File: config.mk
export PLATFORM = asap7
export DESIGN_NAME = traffic_light_monitor
export DESIGN_NICKNAME = d
export VERILOG_FILES = /design/src/rtl/traffic_light_monitor.sv
export SDC_FILE = /design/constraint.sdc
export NUM_CORES = 1
export LEC_CHECK = 0
export BUFFER_PORTS_ARGS = -buffer_cell BUFx2_ASAP7_75t_R
export CAP_MARGIN = 20
export CORE_UTILIZATION = 35
export CORNER = TC
export DETAILED_ROUTE_END_ITERATION = 10
export PLACE_DENSITY_LB_ADDON = 0.2
export SYNTH_ARGS = -nofsm -noshare
export SYNTH_HDL_FRONTEND = slang
export SYNTH_SLANG_ARGS = --single-unit
File: constraint.sdc
# times in ps, capacitances in fF
create_clock -name clk -period 275 [get_ports clk]
set_clock_uncertainty 5 [all_clocks]
set_input_delay 55 -clock clk [delete_from_list [all_inputs] [get_ports clk]]
set_output_delay 55 -clock clk [all_outputs]
set_load 5 [all_outputs]
File: src/rtl/traffic_light_monitor.sv
// traffic_light_monitor
//   Passive watchdog on a cyclic traffic-lamp bus. It registers the lamp code, tracks the
//   current phase and how long it has been held, and reports illegal codes, illegal phase
//   order and dwell times outside [N-TOL, N+TOL].
//
// Ports
//   clk         in   1      rising-edge clock
//   reset_n     in   1      asynchronous active-low reset
//   light       in   3      lamp code, [2]=RED [1]=YELLOW [0]=GREEN, one-hot when legal
//   err_clr     in   1      synchronous clear of err_sticky / err_code
//   phase       out  2      0=SYNC 1=RED 2=GREEN 3=YELLOW
//   dwell       out  CNT_W  cycles the current phase has been held (saturating)
//   cycle_cnt   out  CNT_W  completed RED->GREEN->YELLOW->RED cycles (saturating)
//   err_pulse   out  1      one-cycle strobe per error event
//   err_sticky  out  1      set by any error until err_clr or reset
//   err_code    out  3      first error since clear: 0 none 1 code 2 order 3 short 4 long
module traffic_light_monitor #(
  parameter int unsigned RED_CYCLES    = 5,
  parameter int unsigned GREEN_CYCLES  = 4,
  parameter int unsigned YELLOW_CYCLES = 2,
  parameter int unsigned TOL           = 0,
  parameter int unsigned CNT_W         = 8
) (
  input  logic             clk,
  input  logic             reset_n,
  input  logic [2:0]       light,
  input  logic             err_clr,
  output logic [1:0]       phase,
  output logic [CNT_W-1:0] dwell,
  output logic [CNT_W-1:0] cycle_cnt,
  output logic             err_pulse,
  output logic             err_sticky,
  output logic [2:0]       err_code
);

  localparam logic [1:0] PH_SYNC   = 2'd0;
  localparam logic [1:0] PH_RED    = 2'd1;
  localparam logic [1:0] PH_GREEN  = 2'd2;
  localparam logic [1:0] PH_YELLOW = 2'd3;

  localparam logic [2:0] LAMP_RED    = 3'b100;
  localparam logic [2:0] LAMP_YELLOW = 3'b010;
  localparam logic [2:0] LAMP_GREEN  = 3'b001;

  localparam logic [2:0] ERR_NONE    = 3'd0;
  localparam logic [2:0] ERR_CODE    = 3'd1;
  localparam logic [2:0] ERR_ORDER   = 3'd2;
  localparam logic [2:0] ERR_SHORT   = 3'd3;
  localparam logic [2:0] ERR_LONG    = 3'd4;

  // One extra bit so N+TOL and dwell+TOL never wrap.
  localparam logic [CNT_W:0] RED_N    = (CNT_W+1)'(RED_CYCLES);
  localparam logic [CNT_W:0] GREEN_N  = (CNT_W+1)'(GREEN_CYCLES);
  localparam logic [CNT_W:0] YELLOW_N = (CNT_W+1)'(YELLOW_CYCLES);
  localparam logic [CNT_W:0] TOL_N    = (CNT_W+1)'(TOL);

  logic [2:0]       light_q, light_prev_q;
  logic [1:0]       phase_q, phase_d;
  logic [CNT_W-1:0] dwell_q, dwell_d;
  logic [CNT_W-1:0] cycle_q, cycle_d;
  logic             err_pulse_q;
  logic             err_sticky_q, err_sticky_d;
  logic [2:0]       err_code_q, err_code_d;

  logic             changed;
  logic             legal;
  logic [1:0]       code_phase;
  logic [1:0]       next_phase;
  logic [CNT_W:0]   n_sel;
  logic [CNT_W:0]   dwell_ext;
  logic             dwell_ok;
  logic             dwell_long;
  logic             err_ev;
  logic [2:0]       err_new;

  // Decode the registered lamp code into the phase it requests.
  always_comb begin
    code_phase = PH_SYNC;
    unique case (light_q)
      LAMP_RED:    code_phase = PH_RED;
      LAMP_GREEN:  code_phase = PH_GREEN;
      LAMP_YELLOW: code_phase = PH_YELLOW;
      default:     code_phase = PH_SYNC;
    endcase
  end

  // Legal successor and required dwell of the phase currently being tracked.
  always_comb begin
    next_phase = PH_SYNC;
    n_sel      = '0;
    case (phase_q)
      PH_RED: begin
        next_phase = PH_GREEN;
        n_sel      = RED_N;
      end
      PH_GREEN: begin
        next_phase = PH_YELLOW;
        n_sel      = GREEN_N;
      end
      PH_YELLOW: begin
        next_phase = PH_RED;
        n_sel      = YELLOW_N;
      end
      default: begin
        next_phase = PH_SYNC;
        n_sel      = '0;
      end
    endcase
  end

  assign changed    = (light_q != light_prev_q);
  assign legal      = (code_phase != PH_SYNC);
  assign dwell_ext  = {1'b0, dwell_q};
  assign dwell_ok   = (dwell_ext + TOL_N >= n_sel) && (dwell_ext <= n_sel + TOL_N);
  // Holding one more cycle would reach N+TOL+1.
  assign dwell_long = (dwell_ext == n_sel + TOL_N);

  always_comb begin
    phase_d = phase_q;
    dwell_d = dwell_q;
    cycle_d = cycle_q;
    err_ev  = 1'b0;
    err_new = ERR_NONE;

    if (phase_q == PH_SYNC) begin
      if (changed && legal) begin
        phase_d = code_phase;
        dwell_d = CNT_W'(1);
      end
    end else if (!changed) begin
      if (dwell_long) begin
        err_ev  = 1'b1;
        err_new = ERR_LONG;
      end else if (dwell_q != {CNT_W{1'b1}}) begin
        dwell_d = dwell_q + CNT_W'(1);
      end
    end else if (!legal) begin
      err_ev  = 1'b1;
      err_new = ERR_CODE;
    end else if (code_phase != next_phase) begin
      err_ev  = 1'b1;
      err_new = ERR_ORDER;
    end else if (!dwell_ok) begin
      err_ev  = 1'b1;
      err_new = ERR_SHORT;
    end else begin
      phase_d = code_phase;
      dwell_d = CNT_W'(1);
      if (phase_q == PH_YELLOW && cycle_q != {CNT_W{1'b1}}) begin
        cycle_d = cycle_q + CNT_W'(1);
      end
    end

    if (err_ev) begin
      phase_d = PH_SYNC;
      dwell_d = '0;
    end
  end

  // A new error on the same edge as err_clr wins over the clear.
  always_comb begin
    err_sticky_d = err_sticky_q;
    err_code_d   = err_code_q;
    if (err_clr) begin
      err_sticky_d = err_ev;
      err_code_d   = err_ev ? err_new : ERR_NONE;
    end else if (err_ev) begin
      err_sticky_d = 1'b1;
      if (err_code_q == ERR_NONE) begin
        err_code_d = err_new;
      end
    end
  end

  always_ff @(posedge clk or negedge reset_n) begin
    if (!reset_n) begin
      light_q      <= 3'b000;
      light_prev_q <= 3'b000;
      phase_q      <= PH_SYNC;
      dwell_q      <= '0;
      cycle_q      <= '0;
      err_pulse_q  <= 1'b0;
      err_sticky_q <= 1'b0;
      err_code_q   <= ERR_NONE;
    end else begin
      light_q      <= light;
      light_prev_q <= light_q;
      phase_q      <= phase_d;
      dwell_q      <= dwell_d;
      cycle_q      <= cycle_d;
      err_pulse_q  <= err_ev;
      err_sticky_q <= err_sticky_d;
      err_code_q   <= err_code_d;
    end
  end

  assign phase      = phase_q;
  assign dwell      = dwell_q;
  assign cycle_cnt  = cycle_q;
  assign err_pulse  = err_pulse_q;
  assign err_sticky = err_sticky_q;
  assign err_code   = err_code_q;

endmodule

==> results of run 1 <==
## sequential cells by signal, summed over array words and instances, names as in the netlist
signal and cells:
cycle_cnt 8, light_prev_q 3, err_code 3, err_sticky 1, dwell 8, light_q 3, err_pulse 1, phase 2
## cell type report
type / count / area, µm²
Tie cell: 29 / 1.27
Inverter: 32 / 1.52
Fill cell: 421 / 37.7
Tap cell: 64 / 1.87
Sequential cell: 29 / 11.0
Timing Repair Buffer: 85 / 7.95
Clock buffer: 6 / 0.569
Multi-Input combinational cell: 117 / 13.8
## per-layer routing
metal / vias to the layer above / share of wire (%)
M7: - / 0
M6: 0 / 0
M5: 0 / 3.3
M4: 21 / 7.4
M3: 73 / 49
M2: 1124 / 40
M1: 836 / -
## how the worst max path moves through the flow
stage | start | endpoint | slack, ps | cells past startpoint
floorplan | dwell[2] | cycle_cnt[3] | -39 | 6
global placement | dwell[0] | cycle_cnt[5] | -30 | 6
detailed placement | dwell[0] | cycle_cnt[5] | -30 | 6
CTS | dwell[0] | dwell[6] | -27 | 6
global route | light_q[1] | phase[1] | -34 | 6
finish | dwell[2] | cycle_cnt[3] | -29 | 6
## cell usage after synthesis, types with 2 or more instances
library cell,count,share of area [%]
OR5x1,5,2.1
AND5x1,3,1.3
OA21x2,6,2.2
OR3x1,8,2.6
AOI22x1,3,1.6
AND2x2,5,1.6
AND4x1,5,1.9
NAND3x1,2,1.2
OAI21x1,6,2.6
INVx1,28,4.5
AND3x1,10,3.2
AND5x2,2,2.1
OR4x1,5,1.9
AOI21x1,7,3.0
BUFx6f,5,2.7
AO32x1,3,1.3
BUFx3,2,0.64
AO21x1,6,1.9
OR2x2,3,0.96
NAND2x1,5,1.6
XOR2x2,4,2.4
INVx2,3,0.64
XNOR2x1,3,1.9
DFFASRHQNx1,29,40
NOR2x1,11,3.5
## what timing repair did
item | in CTS | in global routing
endpoints found under the hold margin | 3 | 0
pin swaps | 18 | 13
endpoints found under the setup margin | 24 | 26
resized for setup | 10 | 14
setup buffers | 3 | 4
gates cloned | 0 | 1
hold buffers | 3 | 0
## per-stage QoR
| step | instance area, µm² | power [W] | std cells | TNS [ps] | utilization [%] |
|---|---|---|---|---|---|
| 2_1_floorplan | 28.6 | 0.000229 | 216 | -387 | - |
| 3_3_place_gp | 35.7 | 0.000279 | 346 | -431 | 47.3 |
| 3_5_place_dp | 35.7 | 0.000279 | 346 | -456 | 47.3 |
| 4_1_cts | 37.1 | 0.000365 | 358 | -429 | 49.0 |
| 5_1_grt | 37.9 | 0.000390 | 362 | -644 | 50.2 |
| 6_report | 37.9 | 0.000375 | 362 | -472 | 50.2 |
## cells by family after synthesis
kind of cell	share of synthesized area [%]
compound gates	17.1
simple gates	26.5
flops	40.3
other cells	0.160
xor+xnor	5.51
buf+inv	10.4
## where the power goes
part	leakage [nW]	switching, W	internal [W]
combinational	29.1	0.0000966	0.0000978
clock	0.648	0.0000402	0.0000337
sequential	4.44	0.0000108	0.0000963
total	34.2	0.000148	0.000228
## worst max-delay path, cell delays in order, from the launching register on
cell and delay (ps):
DFFASRHQNx1 81, INVx2 22, AND5x2 44, OA31x2 32, AND4x2 46, AND3x1 32, XNOR2x1 23
==> out/metrics.yaml, run 1 <==
worstPathRequired_ps: 302
viasPerCell: 5.67
m2_usage_pct: 12.6
worstHoldPathType: "primary input to flop"
syn_inst: 188
worstReg2RegEnd: "cycle_cnt[3]"
synth-async-reset-ratio_pct: 100
postRouteAntennaNets: 0
wl_m3_um: 266
max_cap_violations: 0
rsz0062_at_grt: "yes"
p_leak_nw: 34.2
ys_warn_count: 1
grt_max_degree: 30
routed_wl_um: 538
cts_buffers: 5
grt-busiest-layer: "M2"
wire_per_inst_um: 1.49
clk_latency_ps: 50
power.density_nw_per_um2: 9900
end_kind: "flop"
synth_ff_type: "DFFASRHQNx1"
crit_type: "flop to flop"
min_path_cells: 2
grt_pass1_vias: 1983
cts_buffer_depth: 2
status: "finished, violations left"
hold-worst-slack_ps: 14.0
wl_m2_um: 213
period_needed_ps: 304
slew_headroom_pct: 59.3
fmax_mhz: 3290
cts_sinks: 29
ios: 29
synth_seq_area_share_pct: 40.3
grt_usage_pct: 5.86
std_cell_rows: 32
drcViolationCount: 0
port-buffer-count: 28
ir_worst_vdd_uv: 2350
dieArea_um2: 117
critical_path_arrival_ps: 331
final-setup-viol-count: 22
grt_util_m3_pct: 11.7
timing.rr.start: "dwell[2]"
tightest_slew_ps: 130
drt_iter0_markers: 37
die_h_um: 10.8
cts_htree_levels: 2
drive_above_1_share_pct: 43.6
r2r_cells: 6
layout_common_cells: "BUFx3 (44), BUFx2 (32), DFFASRHQNx1 (29), TIEHIx1 (29), INVx1 (26)"
start_kind: "flop"
initial_core_util_pct: 36.1
dr_wl_m4_um: 40
cts_root_buf: "BUFx2"
final_common_cell: "BUFx3"
clkTransAtPathRegs_ps: 27
crit_path_max_fanout: 5
fp.dieW_um: 10.8
fin_ws_ps: -28.7
holdPathEnd: "light_q[2]"
violations: "setup timing"
reg2reg_slack_ps: -29
avgSynthCellArea_um2: 0.145
hpwl_um: 416
diodes: 0
areaGrowthSynthToFinish_pct: 39.1
first_pass_iters: 2
routabilityCongestion: 0.568
fin_crit_sh_pct: 110
slew_violations: 0
coreArea_um2: 75.6
ys_ff_latch: 29
dp_slack_ps: -29.9
vias: 2054
use_m4_pct: 2.23
grt_pass1_wl_um: 868
fin_nets: 305
overflow: 0
tritoncts: "built"
syn_area_um2: 27.3
synth_cell_type_count: 44
hp-start: "light[2]"
finalHoldViolations: 0
Note: power is estimated with default switching activity, not from simulation.
==> inputs of run 2 (changes only) <==
Settings changed: MAX_ROUTING_LAYER set to M5, SKIP_CTS_REPAIR_TIMING set to 1.
==> run 2 against run 1 <==
  * The run still ends with setup timing unresolved
  * Sequential power is essentially flat
  * Non-clock buffer count did not move
  * Sequential share of layout area down 0.16 points
  * First-iteration DRC count down 22%
  * Global-route usage increased by 1.7 points
  * Count of clock-buffer cells in the layout rose by 1
  * Critical path type unchanged
  * Largest cell class unchanged
==> out/metrics.yaml, run 2 (same netlist as run 1, synthesis figures left out) <==
drcViolationCount: 0  # unchanged
timing.critical_path.buf_inv: 1  # unchanged
clkTransAtPathRegs_ps: 27  # about the same
first_pass_iters: 3  # +1
cts_buffer_depth: 2  # unchanged
period_needed_ps: 306  # +2.52 ps
wire_per_inst_um: 1.45  # -2.3%
worstReg2RegEnd: "cycle_cnt[3]"
slew_headroom_pct: 58.6  # -0.65 points
std_cell_rows: 32  # unchanged
seq_area_um2: 11.0  # unchanged
hpwl_um: 414  # -0.53%
routed_wl_um: 527  # -2.0%
diodes: 0  # unchanged
cts_htree_levels: 2  # unchanged
die_h_um: 10.8  # unchanged
crit_path_max_fanout: 6  # +1
power.density_nw_per_um2: 9770  # -1.3%
end_kind: "flop"
multi_input_comb_area_um2: 13.7  # -0.21%
grt_pass1_wl_um: 865  # -0.35%
cts_buffers: 5  # unchanged
start_kind: "flop"
crit_family: "simple AND/OR/NAND/NOR gates"
grt_usage_pct: 7.58  # +1.7 points
path_cells: "BUFx3 > AND5x2 > OA31x2 > AND4x2 > AND3x1 > XNOR2x1"
worstPathRequired_ps: 302  # about the same
worstSetupPathDepth: 6  # unchanged
r2r_cells: 6  # unchanged
fin_nets: 305  # unchanged
cts_sinks: 29  # unchanged
initial_core_util_pct: 36.1  # unchanged
coreArea_um2: 75.6  # unchanged
critPathMaxStageDelay_ps: 82  # about the same
vias: 2062  # +0.39%
final_common_cell: "BUFx3"
dp_slack_ps: -30.5  # -0.587 ps
fin_tns_setup_ps: -504  # -32.1 ps
fill_cells: 432  # +2.6%
fmax_mhz: 3270  # -0.82%
hold-worst-slack_ps: 14.2  # +0.261 ps
grt_max_degree: 30  # unchanged
fin_ws_ps: -31.2  # -2.52 ps
critical_path_arrival_ps: 333  # +2 ps
violations: "setup timing"
ios: 29  # unchanged
max_cap_violations: 0  # unchanged
ir_worst_vdd_uv: 2110  # -10%
dieArea_um2: 117  # unchanged
p_leak_nw: 34.8  # +1.9%
final-setup-viol-count: 22  # unchanged
worstHoldPathType: "primary input to flop"
reg2reg_slack_ps: -31  # -3 ps
layout_common_cells: "BUFx3 (43), BUFx2 (33), DFFASRHQNx1 (29), TIEHIx1 (29), INVx1 (26)"
fin_area_um2: 38.1  # +0.54%
viasPerCell: 5.68  # +0.11%
routabilityCongestion: 0.591  # +4.1%
finalHoldViolations: 0  # unchanged
clk_latency_ps: 49  # about the same
grt_pass1_vias: 1969  # -0.71%
slew_violations: 0  # unchanged
holdPathEnd: "light_q[0]"
fin_crit_sh_pct: 111  # +0.92 points
overflow: 0  # unchanged
status: "finished, violations left"
hp-start: "light[0]"
dpl_cell_area_um2: 35.7  # unchanged
postRouteAntennaNets: 0  # unchanged
fp.dieW_um: 10.8  # unchanged
drive_above_1_share_pct: 43.1  # -0.48 points
rsz0062_at_grt: "yes"
port-buffer-count: 28  # unchanged
drt_iter0_markers: 29  # -22%
tritoncts: "built"
cts_root_buf: "BUFx2"
slowest_stage: "DFFASRHQNx1"
crit_type: "flop to flop"
min_path_cells: 2  # unchanged
timing.rr.start: "dwell[0]"
areaGrowthSynthToFinish_pct: 39.8
tightest_slew_ps: 132  # +2.07 ps
## run 2: report_power, final
group          total (W)  switching, W  internal, W  leakage [nW]
Sequential      0.000107     0.0000108    0.0000963          4.44
Clock          0.0000749     0.0000407    0.0000341         0.648
Combinational   0.000191     0.0000950    0.0000956          29.7
Total           0.000373      0.000147     0.000226          34.8
## run 2: stage by stage
step,total power (W),util [%],std cells
finish,0.000373,50.4,363
global route,0.000387,50.4,363
CTS,0.000352,48.1,353
detailed placement,0.000279,47.3,346
global placement,0.000279,47.3,346
floorplan,0.000229,-,216
## run 2: worst reg2reg max path, stage by stage (launching register included)
cell	delay [ps]
DFFASRHQNx1	82
BUFx3	30
AND5x2	38
OA31x2	30
AND4x2	46
AND3x1	34
XNOR2x1	23
## run 2: metal layers
| layer | GRT usage, % | wire length, µm | up-vias |
|---|---|---|---|
| M4 | 1.84 | 29 | 20 |
| M2 | 12.8 | 214 | 1128 |
| M5 | 1.80 | 12 | 0 |
| M7 | - | 0 | - |
| M1 | - | - | 835 |
| M6 | - | 0 | 0 |
| M3 | 11.9 | 271 | 79 |
## run 2: area by class of cell
cell class	count	share of cell area (%)
Multi-Input combinational cell	117	36.0
Sequential cell	29	28.8
Timing Repair Buffer	85	21.3
Tap cell	64	4.89
Inverter	32	4.02
Tie cell	29	3.33
Clock buffer	7	1.61
## run 2: worst max-delay path by stage
stage                    to       start  slack (ps)
2_1_floorplan  cycle_cnt[3]    dwell[2]         -39
3_3_place_gp   cycle_cnt[5]    dwell[0]         -30
3_5_place_dp   cycle_cnt[5]    dwell[0]         -31
4_1_cts            phase[0]  light_q[1]         -31
5_1_grt         err_code[0]  light_q[1]         -37
6_report       cycle_cnt[3]    dwell[0]         -31
==> inputs of run 3 (changes only) <==
Settings changed: CORE_ASPECT_RATIO set to 0.75, PLACE_DENSITY set to 0.62, PLACE_DENSITY_LB_ADDON 0.2 to not set.
==> run 3 against run 2 <==
  * The flow still finishes with violations (setup timing)
  * Via count rose by 1.6%
  * Clock power rose by 29%
  * Power increased by 6.2%
  * Global-route usage grew 0.068 points
  * Count of clock-buffer cells in the layout is 1 higher
  * Wire length is 4.9% higher
  * Largest power group unchanged
==> out/metrics.yaml, run 3 (same netlist as run 1, synthesis figures left out) <==
status: "finished, violations left"
violations: "setup timing"
power.density_nw_per_um2: 10500  # +7.3%
final-setup-viol-count: 22  # unchanged
clkTransAtPathRegs_ps: 30  # +3 ps
drcViolationCount: 0  # unchanged
power_frac_comb_pct: 48.4  # -2.8 points
critical_path_arrival_ps: 336  # +3 ps
vias: 2095  # +1.6%
diodes: 0  # unchanged
clk_latency_ps: 51  # about the same
viasPerCell: 5.88  # +3.6%
finish.utilization_pct: 49.1  # -1.3 points
finalHoldViolations: 0  # unchanged
routed_wl_um: 553  # +4.9%
crit_type: "flop to flop"
critPathMaxStageDelay_ps: 82  # about the same
multi_input_comb_area_um2: 14.0  # +1.9%
tightest_slew_ps: 129  # -3.75 ps
rsz0062_at_grt: "yes"
dieArea_um2: 118  # +0.30%
layout_common_cells: "BUFx3 (47), BUFx2 (35), DFFASRHQNx1 (29), TIEHIx1 (29), INVx1 (27)"
initial_core_util_pct: 35.5  # -0.55 points
drt_iter0_markers: 44  # +52%
p_clk_share_pct: 24.5  # +4.4 points
final_common_cell: "BUFx3"
p_leak_nw: 33.8  # -3.1%
dr_wl_m4_um: 37  # +28%
port-buffer-count: 28  # unchanged
fill_cells: 379  # -12%
p_sw_share_pct: 38.7  # -0.58 points
cts_htree_levels: 2  # unchanged
slew_violations: 0  # unchanged
cts_sinks: 29  # unchanged
reg2reg_slack_ps: -32  # about the same
ir_worst_vdd_uv: 4150  # +97%
fin_area_um2: 37.7  # -1.1%
dpl_cell_area_um2: 35.2  # -1.4%
overflow: 0  # unchanged
start_kind: "flop"
drive_above_1_share_pct: 44.0  # +0.86 points
hpwl_um: 413  # -0.39%
internal_power_w: 0.000242  # +7.2%
slowest_stage: "DFFASRHQNx1"
end_kind: "flop"
std_cell_rows: 28  # -13%
tritoncts: "built"
cts_buffers: 5  # unchanged
worstPathRequired_ps: 304  # +2 ps
wl_m2_um: 257  # +20%
grt_usage_pct: 7.64  # +0.068 points
first_pass_iters: 3  # unchanged
coreArea_um2: 76.7  # +1.5%
crit_path_max_fanout: 6  # unchanged
routabilityCongestion: 0.612  # +3.6%
ios: 29  # unchanged
die_h_um: 9.64  # -11%
grt_max_degree: 30  # unchanged
seq_area_um2: 11.0  # unchanged
fin_ws_ps: -32.0  # -0.769 ps
worstHoldPathType: "primary input to flop"
grt_pass1_wl_um: 876  # +1.3%
fin_crit_sh_pct: 112  # +0.28 points
grt_pass1_vias: 1853  # -5.9%
fp.dieW_um: 12.2  # +13%
areaGrowthSynthToFinish_pct: 38.3
power_switching_w: 0.000153  # +4.6%
path_cells: "BUFx3 > NAND2x1 > AO21x1 > AO31x2 > AO211x2 > AND5x1 > OA33x2"
postRouteAntennaNets: 0  # unchanged
max_cap_violations: 0  # unchanged
fin_nets: 305  # unchanged
wl_m3_um: 243  # -10%
fmax_mhz: 3260  # -0.25%
period_needed_ps: 307  # +0.769 ps
wire_per_inst_um: 1.55  # +7.0%
slew_headroom_pct: 59.8  # +1.2 points
power_frac_seq_pct: 27.1  # -1.6 points
cts_buffer_depth: 2  # unchanged
cts_root_buf: "BUFx2"
[run 3: cell types whose count changed in the layout (fill, tap and decap cells not counted), moves of 2 or more]
cell,before,now
BUFx6f,12,7
BUFx3,43,47
BUFx10,0,2
BUFx12f,2,0
BUFx2,33,35
NOR2x1,11,9
NOR2x2,0,2
[run 3: layout make-up]
class                      instances  share of cell area (%)
multi-input combinational        117                    37.1
sequential                        29                    29.1
timing repair buffer              85                    19.8
tap                               56                    4.33
inverter                          32                    3.98
tie                               29                    3.36
clock buffer                       8                    2.24
[run 3: worst paths after layout]
check	to	startpoint	cells after the start
max	err_code[0]	dwell[0]	7
min	light_q[0]	light[0]	2
max reg2reg	err_code[0]	dwell[0]	7
min reg2reg	cycle_cnt[7]	cycle_cnt[7]	1
max in group asynchronous	err_pulse	reset_n	1
min in group asynchronous	cycle_cnt[4]	reset_n	1
[run 3: power groups by stage]
stage / registers [W] / clock network (W) / logic (W)
after floorplan: 0.000106 / 0 / 0.000123
after global placement: 0.000110 / 0 / 0.000173
after detailed placement: 0.000110 / 0 / 0.000173
after CTS: 0.000107 / 0.0000982 / 0.000173
after global routing: 0.000108 / 0.000102 / 0.000199
final: 0.000107 / 0.0000967 / 0.000192
[run 3: metal layers]
metal	up-vias	track usage (%)	part of all wire [%]
M4	15	1.79	6.7
M5	0	1.69	2.5
M2	1149	15.4	46
M6	0	-	0
M1	839	-	-
M7	-	-	0
M3	92	9.89	44
[run 3: per-stage QoR]
step | total power (W) | instances | TNS (ps) | setup slack [ps] | hold WS (ps)
2_1_floorplan | 0.000229 | 216 | -387 | -39.3 | 28.8
3_3_place_gp | 0.000283 | 337 | -411 | -31.0 | 55.5
3_5_place_dp | 0.000283 | 337 | -439 | -30.6 | 55.5
4_1_cts | 0.000379 | 345 | -491 | -36.9 | -5.37
5_1_grt | 0.000409 | 356 | -647 | -39.2 | 8.55
6_report | 0.000396 | 356 | -491 | -32.0 | 11.9
[run 3: critical path, delay by kind of cell (launching register included)]
kind                   cells  cell delay [ps]
AOI/OAI and AO/OA          4              114
buffers and inverters      1               32
DFF                        1               82
and+or+nand+nor            2               57
